===== config.mk =====
export PLATFORM = asap7
export DESIGN_NAME = s2mm_packet_arbiter_flat
export DESIGN_NICKNAME = d
export VERILOG_FILES = /design/src/rtl/s2mm_packet_arbiter_if.sv /design/src/rtl/s2mm_packet_arbiter.sv /design/src/flat_wrapper.sv
export SDC_FILE = /design/constraint.sdc
export NUM_CORES = 1
export LEC_CHECK = 0
export BUFFER_PORTS_ARGS = -buffer_cell BUFx2_ASAP7_75t_R
export CORE_UTILIZATION = 30
export CORNER = TC
export CTS_BUF_LIST = BUFx16f_ASAP7_75t_R
export DETAILED_ROUTE_END_ITERATION = 10
export HOLD_SLACK_MARGIN = 8.0
export PLACE_DENSITY = 0.57
export SYNTH_ARGS = -nofsm -noshare
export SYNTH_HDL_FRONTEND = slang
export SYNTH_SLANG_ARGS = --single-unit

===== constraint.sdc =====
# times in ps, capacitances in fF
create_clock -name clk -period 300 [get_ports clk]
set_input_delay 45 -clock clk [delete_from_list [all_inputs] [get_ports clk]]
set_output_delay 45 -clock clk [all_outputs]
set_load 2 [all_outputs]

===== src/rtl/s2mm_packet_arbiter_if.sv =====
// AXI4-Stream bundle carrying arbitrated packets into the MCDMA S2MM port.
interface s2mm_packet_arbiter_if #(
    parameter int unsigned DATA_WIDTH = 32,
    parameter int unsigned DEST_WIDTH = 4
) ();
    logic [DATA_WIDTH-1:0] tdata;
    logic [DEST_WIDTH-1:0] tdest;
    logic                  tlast;
    logic                  tvalid;
    logic                  tready;

    modport master (
        output tdata,
        output tdest,
        output tlast,
        output tvalid,
        input  tready
    );

    modport slave (
        input  tdata,
        input  tdest,
        input  tlast,
        input  tvalid,
        output tready
    );
endinterface


===== src/rtl/s2mm_packet_arbiter.sv =====
// Round-robin packet arbiter: drains one whole packet at a time from one of
// NUM_FIFOS first-word-fall-through FIFOs onto a single AXI stream, tagging
// every beat with the source index on tdest.
module s2mm_packet_arbiter #(
    parameter int unsigned AXIS_DATA_WIDTH = 32,
    parameter int unsigned FIFO_DATA_WIDTH = 32,
    parameter int unsigned AXIS_DEST_WIDTH = 4,
    parameter int unsigned NUM_FIFOS       = 2,
    parameter int unsigned PKT_LEN_WIDTH   = 16
) (
    input  logic                                 clk,
    input  logic                                 rst_n,
    input  logic                                 enable,
    input  logic [NUM_FIFOS*PKT_LEN_WIDTH-1:0]   pkt_len,
    input  logic [NUM_FIFOS-1:0]                 fifo_empty,
    input  logic [NUM_FIFOS*FIFO_DATA_WIDTH-1:0] fifo_data,
    output logic [NUM_FIFOS-1:0]                 fifo_rden,
    s2mm_packet_arbiter_if.master                DST_AXIS,
    output logic                                 busy,
    output logic [AXIS_DEST_WIDTH-1:0]           grant_id
);

    typedef enum logic {
        IDLE = 1'b0,
        XFER = 1'b1
    } state_t;

    state_t                     state_q, state_d;
    logic [AXIS_DEST_WIDTH-1:0] last_q, last_d;
    logic [AXIS_DEST_WIDTH-1:0] grant_q, grant_d;
    logic [PKT_LEN_WIDTH-1:0]   len_q, len_d;
    logic [PKT_LEN_WIDTH-1:0]   cnt_q, cnt_d;
    logic [AXIS_DATA_WIDTH-1:0] tdata_q, tdata_d;
    logic [AXIS_DEST_WIDTH-1:0] tdest_q, tdest_d;
    logic                       tlast_q, tlast_d;
    logic                       tvalid_q, tvalid_d;

    logic [NUM_FIFOS-1:0]       req;
    logic                       req_any;
    logic [AXIS_DEST_WIDTH-1:0] pick;
    logic [PKT_LEN_WIDTH-1:0]   pick_len;
    logic                       sel_empty;
    logic [FIFO_DATA_WIDTH-1:0] sel_data;
    logic                       load;
    logic                       last_beat;

    // Per-source request: data available, non-zero length, arbitration enabled.
    always_comb begin
        req = '0;
        for (int unsigned i = 0; i < NUM_FIFOS; i++) begin
            req[i] = enable && !fifo_empty[i] &&
                     (pkt_len[i*PKT_LEN_WIDTH +: PKT_LEN_WIDTH] != '0);
        end
    end

    // Round-robin pick: first requester after the last served source, wrapping.
    always_comb begin
        int unsigned idx;
        req_any  = 1'b0;
        pick     = '0;
        pick_len = '0;
        idx      = 0;
        for (int unsigned k = 1; k <= NUM_FIFOS; k++) begin
            idx = (32'(last_q) + k) % NUM_FIFOS;
            for (int unsigned i = 0; i < NUM_FIFOS; i++) begin
                if (!req_any && (i == idx) && req[i]) begin
                    req_any  = 1'b1;
                    pick     = AXIS_DEST_WIDTH'(i);
                    pick_len = pkt_len[i*PKT_LEN_WIDTH +: PKT_LEN_WIDTH];
                end
            end
        end
    end

    // Mux out the granted FIFO's status and head word.
    always_comb begin
        sel_empty = 1'b1;
        sel_data  = '0;
        for (int unsigned i = 0; i < NUM_FIFOS; i++) begin
            if (grant_q == AXIS_DEST_WIDTH'(i)) begin
                sel_empty = fifo_empty[i];
                sel_data  = fifo_data[i*FIFO_DATA_WIDTH +: FIFO_DATA_WIDTH];
            end
        end
    end

    assign load      = (state_q == XFER) && !sel_empty && (!tvalid_q || DST_AXIS.tready);
    assign last_beat = (cnt_q == (len_q - PKT_LEN_WIDTH'(1)));

    // Pop strobe follows the load decision so the FIFO advances in the same cycle.
    always_comb begin
        fifo_rden = '0;
        for (int unsigned i = 0; i < NUM_FIFOS; i++) begin
            fifo_rden[i] = load && (grant_q == AXIS_DEST_WIDTH'(i));
        end
    end

    // Next-state, grant bookkeeping and output register update.
    always_comb begin
        state_d  = state_q;
        last_d   = last_q;
        grant_d  = grant_q;
        len_d    = len_q;
        cnt_d    = cnt_q;
        tdata_d  = tdata_q;
        tdest_d  = tdest_q;
        tlast_d  = tlast_q;
        tvalid_d = tvalid_q;

        // An accepted beat leaves the register; a load below may refill it in the same cycle.
        if (tvalid_q && DST_AXIS.tready) begin
            tvalid_d = 1'b0;
        end

        unique case (state_q)
            IDLE: begin
                if (req_any) begin
                    grant_d = pick;
                    len_d   = pick_len;
                    cnt_d   = '0;
                    state_d = XFER;
                end
            end
            XFER: begin
                if (load) begin
                    tdata_d                      = '0;
                    tdata_d[FIFO_DATA_WIDTH-1:0] = sel_data;
                    tdest_d                      = grant_q;
                    tlast_d                      = last_beat;
                    tvalid_d                     = 1'b1;
                    cnt_d                        = cnt_q + PKT_LEN_WIDTH'(1);
                    if (last_beat) begin
                        last_d  = grant_q;
                        state_d = IDLE;
                    end
                end
            end
            default: state_d = IDLE;
        endcase
    end

    // State and output registers; reset drops any held beat.
    always_ff @(posedge clk or negedge rst_n) begin
        if (!rst_n) begin
            state_q  <= IDLE;
            last_q   <= AXIS_DEST_WIDTH'(NUM_FIFOS - 1);
            grant_q  <= '0;
            len_q    <= '0;
            cnt_q    <= '0;
            tdata_q  <= '0;
            tdest_q  <= '0;
            tlast_q  <= 1'b0;
            tvalid_q <= 1'b0;
        end else begin
            state_q  <= state_d;
            last_q   <= last_d;
            grant_q  <= grant_d;
            len_q    <= len_d;
            cnt_q    <= cnt_d;
            tdata_q  <= tdata_d;
            tdest_q  <= tdest_d;
            tlast_q  <= tlast_d;
            tvalid_q <= tvalid_d;
        end
    end

    assign DST_AXIS.tdata  = tdata_q;
    assign DST_AXIS.tdest  = tdest_q;
    assign DST_AXIS.tlast  = tlast_q;
    assign DST_AXIS.tvalid = tvalid_q;
    assign busy            = (state_q == XFER) || tvalid_q;
    assign grant_id        = grant_q;

endmodule

===== src/flat_wrapper.sv =====
// flat-port wrapper written by rule: the top's interface ports become plain ports
module s2mm_packet_arbiter_flat 
#(
    parameter int unsigned AXIS_DATA_WIDTH = 32,
    parameter int unsigned FIFO_DATA_WIDTH = 32,
    parameter int unsigned AXIS_DEST_WIDTH = 4,
    parameter int unsigned NUM_FIFOS       = 2,
    parameter int unsigned PKT_LEN_WIDTH   = 16
)
  (clk, rst_n, enable, pkt_len, fifo_empty, fifo_data, fifo_rden, busy, grant_id, DST_AXIS_tdata, DST_AXIS_tdest, DST_AXIS_tlast, DST_AXIS_tvalid, DST_AXIS_tready);
  s2mm_packet_arbiter_if DST_AXIS_i ();
  input  logic clk;
  input  logic rst_n;
  input  logic enable;
  input  logic [NUM_FIFOS*PKT_LEN_WIDTH-1:0] pkt_len;
  input  logic [NUM_FIFOS-1:0] fifo_empty;
  input  logic [NUM_FIFOS*FIFO_DATA_WIDTH-1:0] fifo_data;
  output logic [NUM_FIFOS-1:0] fifo_rden;
  output logic busy;
  output logic [AXIS_DEST_WIDTH-1:0] grant_id;
  output wire logic [$bits(DST_AXIS_i.tdata)-1:0] DST_AXIS_tdata;
  output wire logic [$bits(DST_AXIS_i.tdest)-1:0] DST_AXIS_tdest;
  output wire logic [$bits(DST_AXIS_i.tlast)-1:0] DST_AXIS_tlast;
  output wire logic [$bits(DST_AXIS_i.tvalid)-1:0] DST_AXIS_tvalid;
  input wire logic [$bits(DST_AXIS_i.tready)-1:0] DST_AXIS_tready;
  assign DST_AXIS_tdata = DST_AXIS_i.tdata;
  assign DST_AXIS_tdest = DST_AXIS_i.tdest;
  assign DST_AXIS_tlast = DST_AXIS_i.tlast;
  assign DST_AXIS_tvalid = DST_AXIS_i.tvalid;
  assign DST_AXIS_i.tready = DST_AXIS_tready;
  s2mm_packet_arbiter #(.AXIS_DATA_WIDTH(AXIS_DATA_WIDTH), .FIFO_DATA_WIDTH(FIFO_DATA_WIDTH), .AXIS_DEST_WIDTH(AXIS_DEST_WIDTH), .NUM_FIFOS(NUM_FIFOS), .PKT_LEN_WIDTH(PKT_LEN_WIDTH)) u_core (.clk(clk), .rst_n(rst_n), .enable(enable), .pkt_len(pkt_len), .fifo_empty(fifo_empty), .fifo_data(fifo_data), .fifo_rden(fifo_rden), .DST_AXIS(DST_AXIS_i), .busy(busy), .grant_id(grant_id));
endmodule

==> results.tsv, run 1 <==
stage	metric	value	unit
sta	measured slew at the worst slew-check pin	164.7	ps
sta	Final Hold Viols	0	
floorplan	die area	290.3	um^2
place	Port Buf Inserts	140	
status	status	finished, violations left	
routing	Detailed Route Iter0 Violations	99	
logic_synthesis	share of the synthesized area in the top cell type	39.11	%
pwr	VDD IR max	0.005713	V
cells_and_area	commonest non-fill, non-tap cell in the layout	BUFx2	
logic_synthesis	largest family of logic cells by synthesized area	simple AND/OR/NAND/NOR gates	
logic_synthesis	Simple-Gate Fraction of Synth Area	24.01	%
routing	Via Count	5223	
cells_and_area	commonest cells after routing, fill and taps aside	139 x BUFx2, 77 x INVx1, 70 x DFFASRHQNx1, 70 x TIEHIx1, 58 x NAND2x1	
routing	Pre-antenna DRT Iters	4	
logic_synthesis	Primary FF master, synth	DFFASRHQNx1	
floorplan	core area	222.1	um^2
critical_path	crit-path cells	OR5x1 -> OR5x1 -> OR5x1 -> OR3x1 -> XOR2x2 -> AND2x4	
floorplan	row count	55	
place	Final Wtd Congestion	0.5403	
floorplan	Top Ports	147	
cells_and_area	share of cells above drive strength 1	47.89	%
critical_path	reg2reg end	u_core.cnt_q[15]	
critical_path	critical path endpoint category	flop	
critical_path	Setup crit end	u_core.cnt_q[15]	
critical_path	crit start category	flop	
floorplan	Initial Util	30.54	%
logic_synthesis	xor/xnor cell area share of the yosys netlist	5.437	%
clock_network	CTS H-tree lvls	3	
routing	WL/cell	1.816	um
place	DP Area	87.61	um^2
global_routing	largest net degree at the start of global routing	68	
logic_synthesis	Synth area leaders	DFFASRHQNx1 39%, NAND2x1 7.5%, AND2x2 6.1%, AOI21x1 6.0%, OA211x2 6.0%	
clock_network	root buffer selected by CTS	BUFx16f	
logic_synthesis	Seq/Total Area, Yosys	39.11	%
pwr	Pleak	0.06947	uW
logic_synthesis	Mapped Cells	494	
clock_network	clk sinks	70	
place	placed insts	840	
sta	final worst slack	-20.15	ps
min_path	Tightest Hold Check Type	in2async	
sta	Final setup viols	7	
logic_synthesis	Avg Inst Size Synth	0.1373	um^2
critical_path	R2R setup slack	-20	ps
logic_synthesis	post-synthesis compound-gate area fraction	22.46	%
cells_and_area	Final Cell Area	92.66	um^2
routing	ANT nets after route	0	
logic_synthesis	synthesized area	67.84	um^2
logic_synthesis	Synth area leader	DFFASRHQNx1	
floorplan	DIE HEIGHT	17.04	um
clock_network	CTS tree	done	
cells_and_area	# nets final	857	
critical_path	Critical Path AT	349	ps
place	Place WS	-25.90	ps
critical_path	Setup CP Type	reg2reg	
sta	Worst slew margin	48.54	%
sta	min cycle time layout	320.2	ps
logic_synthesis	Async S/R FF share, synth	100.0	%
critical_path	critical path data required time	329	ps
routing	DRT Wirelength	1.580	mm
logic_synthesis	register bit total from synthesis	70	
sta	Slew Limit Fails	0	
routing	# DRC	0	
critical_path	slowest CP cell	DFFASRHQNx1	
critical_path	RR Startpoint	u_core.cnt_q[8]	
global_routing	first-pass GRT wire length	2.493	mm
cells_and_area	ANT cells	0	
status	violated checks	negative setup slack	
global_routing	vias in the first global route	5152	
clock_network	clk buf depth	2	
logic_synthesis	adder-cell share of the synthesized area	0.1934	%
clock_network	clock slew at reported path FFs	10	ps
cells_and_area	non-filler cells, final	870	
pwr	Power Dens Cells	19450	mW/mm^2
critical_path	critical path startpoint	u_core.cnt_q[8]	
global_routing	all-layer global routing usage	6.697	%
logic_synthesis	synth warn	1	
floorplan	Die W	17.04	um
critical_path	Worst path max stage delay	61	ps
global_routing	GRT Residual Overflow	0	
cells_and_area	area delta synth->final	36.58	%
sta	RSZ-0062 raised after global routing	yes	
run	maxcap violations	0	
critical_path	Worst Reg-to-Reg Cells	6	
place	Detailed Place HPWL	1.293	mm
sta	Worst Hold Slack	10.91	ps
cells_and_area	Finished Core Util	41.71	%
critical_path	Worst Path Max Fanout	3	
critical_path	Top cell by count, worst path	OR5x1	
routing	Vias/cell	6.003	
sta	Final period util	106.7	%
sta	Fmax achieved	3124	MHz
clock_network	CTS buffer count	9	
logic_synthesis	synth unique cells	35	
sta	Setup Skew	4.350	ps
clock_network	Clock Latency Late Sink	49	ps
-- routing by layer --
layer | vias to the layer above | wire length [um] | track usage [%]
M1 | 2097 | - | -
M2 | 2824 | 667 | 15.74
M3 | 254 | 720 | 12.87
M4 | 48 | 150 | 2.685
M5 | 0 | 42 | 1.575
M6 | 0 | 0 | 0
M7 | - | 0 | 0
-- worst min-delay path by stage --
| stage | startpoint | to | slack (ps) | cells past startpoint |
|---|---|---|---|---|
| finish | rst_n | u_core.DST_AXIS.tdata[23] | 11 | 1 |
| floorplan | rst_n | u_core.last_q[0] | 18 | 0 |
| detailed placement | u_core.DST_AXIS.tdata[17] | u_core.DST_AXIS.tdata[17] | 58 | 1 |
| global placement | u_core.DST_AXIS.tdata[12] | u_core.DST_AXIS.tdata[12] | 57 | 1 |
| CTS | rst_n | u_core.DST_AXIS.tdata[23] | 12 | 1 |
| global route | rst_n | u_core.DST_AXIS.tdata[23] | 11 | 1 |
-- worst max-delay path: cells and delay by family (launching register included) --
family	cells	cell delay (ps)
xor+xnor	1	36
flops	1	61
simple gates	5	203
-- stage by stage --
step                setup TNS (ps)  power (uW)
finish                      -54.81        1803
global route                -100.1        1875
CTS                         -67.84        1799
detailed placement          -234.4        1425
global placement            -159.2        1414
floorplan                   -87.22        1172
-- cells in the mapped netlist (all sizes together) (2+ instances only) --
cell / number
INV: 78
OR2: 5
XNOR2: 7
OR4: 9
AND5: 5
AOI211: 4
AO211: 2
AOI21: 35
DFFASRHQN: 70
BUF: 31
AND3: 18
NAND2: 58
OAI22: 3
OAI21: 8
OR3: 10
OA211: 35
NOR2: 9
XOR2: 16
AND4: 5
AND2: 48
OR5: 9
AO21: 5
OA31: 16
-- layout make-up --
cell class	count	area (um^2)
Tie cell	76	3.324
Inverter	78	3.426
Fill cell	1112	129.5
Clock buffer	9	2.887
Timing Repair Buffer	207	16.78
Multi-Input combinational cell	313	35.98
Tap cell	110	3.208
Sequential cell	70	26.54
Clock inverter	7	0.5103
-- report_power, final --
| part | total, uW | switching (uW) | internal (uW) | leakage (uW) |
|---|---|---|---|---|
| Sequential | 533 | 93.2 | 440 | 0.0125 |
| Clock | 340 | 127 | 214 | 0.00514 |
| Combinational | 929 | 450 | 479 | 0.0518 |
-- sequential cells by signal (all words and copies together) (netlist names) --
signal and cells:
u_core.DST_AXIS.tdata 32, u_core.DST_AXIS.tdest 1, u_core.DST_AXIS.tlast 1, u_core.DST_AXIS.tvalid 1
u_core.cnt_q 16, u_core.grant_id 1, u_core.last_q 1, u_core.len_q 16
u_core.state_q 1
-- timing repair --
| action | in CTS | in global routing |
|---|---|---|
| setup buffers | 7 | 6 |
| cloned | 1 | 0 |
| endpoints found under the setup margin | 7 | 16 |
| endpoints found under the hold margin | 1 | 0 |
| pin swaps | 7 | 11 |
| hold buffers | 1 | 0 |
| gates resized for setup | 10 | 2 |
-- cells by family (layout without fill, tap and decap cells) --
logic type,count (synthesis),after routing
other,2,76
DFF,70,70
adders and majority gates,1,1
xor gates and xnor gates,23,23
AOI/OAI and AO/OA,112,112
and+or+nand+nor,177,177
buffers and inverters,109,301
Power figures use the tool's default switching activity.
==> inputs of run 2 (changes only) <==
--- a/config.mk
+++ b/config.mk
@@ -5,13 +5,13 @@
 export SDC_FILE = /design/constraint.sdc
 export NUM_CORES = 1
 export LEC_CHECK = 0
+export ABC_AREA = 1
 export BUFFER_PORTS_ARGS = -buffer_cell BUFx2_ASAP7_75t_R
 export CORE_UTILIZATION = 30
 export CORNER = TC
 export CTS_BUF_LIST = BUFx16f_ASAP7_75t_R
 export DETAILED_ROUTE_END_ITERATION = 10
 export HOLD_SLACK_MARGIN = 8.0
-export PLACE_DENSITY = 0.57
 export SYNTH_ARGS = -nofsm -noshare
 export SYNTH_HDL_FRONTEND = slang
 export SYNTH_SLANG_ARGS = --single-unit
==> run 2 against run 1 <==
Compared with the run above:
- the flow still finishes with violations (negative setup slack)
- maximum frequency grew 3.0%
- clock-buffer cell count is the same
- sequential power shrank 41%
- synthesized cell count shrank 0.81%
- combinational power shrank 65%
- via count grew 0.50%
- critical path type unchanged
- highest routed layer unchanged
==> results.tsv, run 2 <==
stage	metric	value	unit
status	status	finished, violations left	
status	violated checks	negative setup slack	
logic_synthesis	cell with the most instances after synthesis	INVx1	
sta	Final Hold Viols	0	
cells_and_area	Final Cell Area	92.07	um^2
logic_synthesis	synth warn	1	
routing	DRT Wirelength	1.598	mm
clock_network	CTS H-tree lvls	3	
min_path	Tightest Hold Check Type	in2async	
place	Port Buf Inserts	140	
routing	M3 WL	692	um
logic_synthesis	share of the synthesized area in the top cell type	39.51	%
cells_and_area	commonest non-fill, non-tap cell in the layout	BUFx2	
sta	setup tns final	-21.57	ps
sta	measured slew at the worst slew-check pin	135.8	ps
routing	M4 WL post-DR	209	um
floorplan	Top Ports	147	
floorplan	Die W	16.96	um
pwr	Pleak	0.07284	uW
logic_synthesis	Seq/Total Area, Yosys	39.51	%
cells_and_area	ANT cells	0	
logic_synthesis	post-synthesis compound-gate area fraction	22.16	%
global_routing	all-layer global routing usage	6.880	%
global_routing	first-pass GRT wire length	2.518	mm
pwr	Power Dens Cells	10660	mW/mm^2
sta	final worst slack	-10.71	ps
run	maxcap violations	0	
logic_synthesis	Avg Inst Size Synth	0.1371	um^2
logic_synthesis	register bit total from synthesis	70	
routing	Via Count	5249	
floorplan	core area	221.3	um^2
floorplan	row count	55	
clock_network	Clock Latency Late Sink	50	ps
sta	Slew Limit Fails	0	
critical_path	Setup CP Type	reg2reg	
pwr	VDD IR max	0.004989	V
sta	Worst Hold Slack	10.93	ps
sta	min cycle time layout	310.7	ps
place	DP Area	87.55	um^2
routing	# DRC	0	
sta	Final setup viols	3	
clock_network	hold buffers post-CTS	0	
logic_synthesis	Synth area leader	DFFASRHQNx1	
clock_network	CTS buffer count	9	
cells_and_area	max reg flops	32	
sta	Worst slew margin	57.55	%
logic_synthesis	most frequent cells after synthesis	77 x INVx1, 70 x DFFASRHQNx1, 70 x NOR2x1	
cells_and_area	share of cells above drive strength 1	37.45	%
sta	Setup Skew	6.242	ps
routing	wl on M2	646	um
clock_network	root buffer selected by CTS	BUFx16f	
routing	WL/cell	1.835	um
critical_path	Crit path buffers/inverters	0	
global_routing	vias in the first global route	5141	
logic_synthesis	adder-cell share of the synthesized area	0	%
logic_synthesis	largest family of logic cells by synthesized area	simple AND/OR/NAND/NOR gates	
logic_synthesis	Simple-Gate Fraction of Synth Area	24.64	%
critical_path	critical path endpoint category	flop	
logic_synthesis	Mapped Cells	490	
routing	Detailed Route Iter0 Violations	171	
clock_network	clk buf depth	2	
cells_and_area	# nets final	858	
logic_synthesis	synth unique cells	30	
routing	Pre-antenna DRT Iters	4	
critical_path	critical path data required time	327	ps
critical_path	Worst path max stage delay	69	ps
clock_network	clk sinks	70	
clock_network	clock slew at reported path FFs	11	ps
sta	Fmax achieved	3218	MHz
place	Place WS	-11.28	ps
logic_synthesis	xor/xnor cell area share of the yosys netlist	5.492	%
logic_synthesis	synthesized area	67.17	um^2
routing	Vias/cell	6.026	
critical_path	Worst Path Max Fanout	8	
critical_path	crit start category	flop	
cells_and_area	commonest cells after routing, fill and taps aside	139 x BUFx2, 74 x INVx1, 70 x DFFASRHQNx1, 70 x TIEHIx1, 69 x NOR2x1	
logic_synthesis	Async S/R FF share, synth	100.0	%
sta	RSZ-0062 raised after global routing	yes	
floorplan	DIE HEIGHT	16.96	um
sta	Final period util	103.6	%
clock_network	CTS tree	done	
cells_and_area	Finished Core Util	41.60	%
floorplan	Initial Util	30.35	%
critical_path	crit-path cells	NAND2x2 -> NOR2x2 -> NAND2x2 -> NOR2x2 -> NOR2x1 -> OAI21x1 -> NAND2x1 -> NOR2x1 -> NAND2x2 -> NOR3x1 -> NOR2x2	
critical_path	slowest CP cell	DFFASRHQNx1	
place	Final Wtd Congestion	0.5687	
logic_synthesis	Primary FF master, synth	DFFASRHQNx1	
routing	ANT nets after route	0	
place	Detailed Place HPWL	1.283	mm
critical_path	cell family with most CP delay	simple AND/OR/NAND/NOR gates	
cells_and_area	area delta synth->final	37.07	%
critical_path	Critical Path AT	337	ps
global_routing	GRT Residual Overflow	0	
floorplan	die area	287.7	um^2
global_routing	largest net degree at the start of global routing	40	
logic_synthesis	Synth area leaders	DFFASRHQNx1 40%, NOR2x1 9.1%, AO221x1 6.9%, OAI21x1 6.3%, NAND2x1 5.7%	
run 2: cells by family after synthesis:
group	after synthesis
simple gates	171
compound gates	119
buf+inv	105
flops	70
xor+xnor	23
other cells	2
run 2: metrics by stage:
step           power [uW]  instances
2_1_floorplan       541.1        564
3_3_place_gp        634.8        847
3_5_place_dp        635.5        847
4_1_cts             983.0        866
5_1_grt              1016        871
6_report            981.8        871
run 2: path summary, 6_finish.rpt:
path | startpoint | to | slack [ps] | cells after the start
worst max-delay path | u_core.len_q[1] | u_core.last_q[0] | -11 | 11
worst min-delay path | rst_n | u_core.cnt_q[11] | 11 | 1
worst max register to register | u_core.len_q[1] | u_core.last_q[0] | -11 | 11
worst min register to register | u_core.cnt_q[3] | u_core.cnt_q[3] | 58 | 1
max in group asynchronous | rst_n | u_core.cnt_q[1] | 204 | 2
min in group clk | fifo_data[15] | u_core.DST_AXIS.tdata[15] | 18 | 2
run 2: power breakdown:
part / switching (uW) / leakage (uW) / internal [uW]
combinational: 161 / 0.0556 / 162
sequential: 37.8 / 0.0122 / 276
clock: 132 / 0.00512 / 213
total: 330 / 0.0728 / 652
run 2: cell type report:
class	count	area (um^2)
clock buffer	9	2.887
clock inverter	7	0.4957
fill	1181	129.3
inverter	80	3.616
multi-input combinational	313	35.49
sequential	70	26.54
tap	110	3.208
tie	76	3.324
timing repair buffer	206	16.52
run 2: metal layers:
metal | vias to the layer above | GRT usage [%] | share of wire, %
M1 | 2063 | - | -
M3 | 281 | 12.24 | 43
M5 | 0 | 1.781 | 3.1
M4 | 66 | 4.551 | 13
M7 | - | 0 | 0
M6 | 0 | 0 | 0
M2 | 2839 | 15.55 | 40
run 2: what timing repair did:
| action | in CTS | in global routing |
|---|---|---|
| gates resized for setup | 7 | 6 |
| pin swaps | 7 | 4 |
| setup endpoints to repair | 10 | 12 |
| setup buffers | 3 | 5 |
==> inputs of run 3 (changes only) <==
--- a/config.mk
+++ b/config.mk
@@ -7,11 +7,12 @@
 export LEC_CHECK = 0
 export ABC_AREA = 1
 export BUFFER_PORTS_ARGS = -buffer_cell BUFx2_ASAP7_75t_R
-export CORE_UTILIZATION = 30
+export CORE_UTILIZATION = 25
 export CORNER = TC
 export CTS_BUF_LIST = BUFx16f_ASAP7_75t_R
 export DETAILED_ROUTE_END_ITERATION = 10
 export HOLD_SLACK_MARGIN = 8.0
+export SKIP_LAST_GASP = 1
 export SYNTH_ARGS = -nofsm -noshare
 export SYNTH_HDL_FRONTEND = slang
 export SYNTH_SLANG_ARGS = --single-unit
==> run 3 against run 2 <==
Compared with the run above:
- the flow still finishes with violations (negative setup slack)
- global-route usage shrank 1.0 points
- maximum frequency grew 0.88%
- critical path depth is the same
- clock power grew 3%
- final cell count grew 0.80%
- sequential share of layout area is essentially flat
- clock skew grew 0.40 ps
- sequential cell count is the same
- register-to-register slack gained 3 ps
- routed wire length grew 1.6%
- design area is essentially flat
- largest cell class unchanged
- highest routed layer unchanged
==> results.tsv, run 3 (synthesis results as in run 2) <==
stage	metric	value	unit
clock_network	CTS H-tree lvls	3	
place	DP Area	87.52	um^2
sta	Slew Limit Fails	0	
status	status	finished, violations left	
sta	Fmax achieved	3247	MHz
routing	M4 WL post-DR	222	um
pwr	Net Sw Power	337.7	uW
floorplan	Die W	18.39	um
floorplan	Top Ports	147	
routing	# DRC	0	
sta	Final setup viols	3	
floorplan	die area	338.2	um^2
pwr	Tot Pwr	993.7	uW
pwr	clock power share	35.8	%
pwr	combinational share of power	32.7	%
routing	ANT nets after route	0	
routing	DRT Wirelength	1.624	mm
global_routing	first-pass GRT wire length	2.534	mm
run	maxcap violations	0	
floorplan	DIE HEIGHT	18.39	um
cells_and_area	ANT cells	0	
status	violated checks	negative setup slack	
floorplan	Initial Util	25.34	%
routing	Pre-antenna DRT Iters	4	
cells_and_area	commonest cells after routing, fill and taps aside	139 x BUFx2, 77 x INVx1, 70 x DFFASRHQNx1, 70 x TIEHIx1, 69 x NOR2x1	
global_routing	vias in the first global route	5056	
routing	M3 WL	673	um
clock_network	root buffer selected by CTS	BUFx16f	
clock_network	CTS buffer count	9	
place	Port Buf Inserts	140	
global_routing	all-layer global routing usage	5.833	%
critical_path	Setup CP Type	reg2reg	
sta	measured slew at the worst slew-check pin	131.5	ps
critical_path	crit start category	flop	
critical_path	critical path endpoint category	flop	
pwr	Sequential Power Share	31.5	%
clock_network	clk sinks	70	
pwr	VDD IR max	0.005123	V
pwr	Switching Share	33.99	%
pwr	Power Dens Cells	10790	mW/mm^2
routing	Detailed Route Iter0 Violations	135	
cells_and_area	max reg flops	32	
min_path	Tightest Hold Check Type	in2async	
pwr	Pint	655.9	uW
cells_and_area	Filler cells	1267	
cells_and_area	Final Cell Area	92.12	um^2
critical_path	critical path data required time	331	ps
clock_network	hold buffers post-CTS	0	
routing	Vias/cell	6.034	
clock_network	Clock Latency Late Sink	52	ps
cells_and_area	share of cells above drive strength 1	36.81	%
clock_network	clk buf depth	2	
global_routing	largest net degree at the start of global routing	35	
sta	Final period util	102.7	%
critical_path	Critical Path AT	339	ps
clock_network	clock slew at reported path FFs	13	ps
pwr	Pleak	0.07200	uW
place	Final Wtd Congestion	0.5625	
floorplan	row count	60	
routing	Via Count	5298	
sta	min cycle time layout	308.0	ps
sta	final worst slack	-7.995	ps
critical_path	Worst Path Max Fanout	7	
floorplan	core area	265.1	um^2
routing	wl on M2	677	um
critical_path	R2R setup slack	-8	ps
sta	RSZ-0062 raised after global routing	yes	
routing	WL/cell	1.850	um
cells_and_area	commonest non-fill, non-tap cell in the layout	BUFx2	
global_routing	GRT Residual Overflow	0	
sta	Final Hold Viols	0	
sta	Setup Skew	6.640	ps
clock_network	CTS tree	done	
cells_and_area	# nets final	855	
cells_and_area	Finished Core Util	34.75	%
sta	Worst Hold Slack	13.11	ps
place	Detailed Place HPWL	1.314	mm
sta	Worst slew margin	58.89	%
cells_and_area	area delta synth->final	37.14	%
==> run 3: changes by cell type in the layout (fill, tap and decap cells not counted), sizes merged <==
| cell | previous run | this run |
|---|---|---|
| BUF | 215 | 212 |
==> run 3: worst paths after layout <==
path / depth (start not counted) / from / end
worst max-delay path: 11 / u_core.len_q[1] / u_core.last_q[0]
worst min-delay path: 1 / rst_n / u_core.DST_AXIS.tdata[31]
worst max register to register: 11 / u_core.len_q[1] / u_core.last_q[0]
worst min register to register: 1 / u_core.cnt_q[3] / u_core.cnt_q[3]
max in group asynchronous: 2 / rst_n / u_core.len_q[9]
min in group clk: 3 / pkt_len[27] / u_core.len_q[11]
==> run 3: repair_timing <==
action | 4_1_cts | 5_1_grt
pin swaps | 1 | 3
cloned | 0 | 0
setup buffers | 2 | 6
endpoints found under the setup margin | 7 | 13
gates resized for setup | 3 | 6
==> run 3: through the flow <==
step	setup TNS [ps]	worst slack, ps	std cells
3_3_place_gp	-11.72	-5.585	854
2_1_floorplan	-34.75	-17.89	564
3_5_place_dp	-17.49	-7.546	854
5_1_grt	-62.68	-20.44	878
4_1_cts	-20.94	-8.740	872
6_report	-19.03	-7.995	878
==> run 3: cell type report <==
type,count,area [um^2],share of cell area [%]
multi-input cells,313,35.43,38.46
flip-flops and latches,70,26.54,28.81
repair buffers,203,16.26,17.65
inverters,80,3.572,3.878
well taps,120,3.499,3.799
tie cells,76,3.324,3.609
clock buffers,9,2.887,3.134
clock inverters,7,0.6124,0.6648
==> run 3: worst max-delay path, cell delays in order, from the launching register on <==
cell and delay [ps]:
DFFASRHQNx1 68, NAND2x2 24, NOR2x2 28, NAND2x2 31, NOR2x2 22, NOR2x1 15, OAI21x1 12, NAND2x1 17
NOR2x1 20, NAND2x2 19, NOR3x1 19, NOR2x2 12
==> run 3: routing by layer <==
metal  up-vias  global-route usage, %  share of wire (%)
M4          57                  4.121                 14
M2        2863                  13.51                 42
M6           0                      0                  0
M1        2057                      -                  -
M5           0                  1.513                3.2
M3         321                  9.876                 41
M7           -                      0                  0
==> run 3: power groups by stage <==
stage | logic (uW) | registers, uW | clock network, uW
global placement | 318 | 318 | 0
CTS | 321 | 314 | 362
floorplan | 227 | 314 | 0
global route | 342 | 317 | 370
finish | 324 | 313 | 356
detailed placement | 319 | 316 | 0
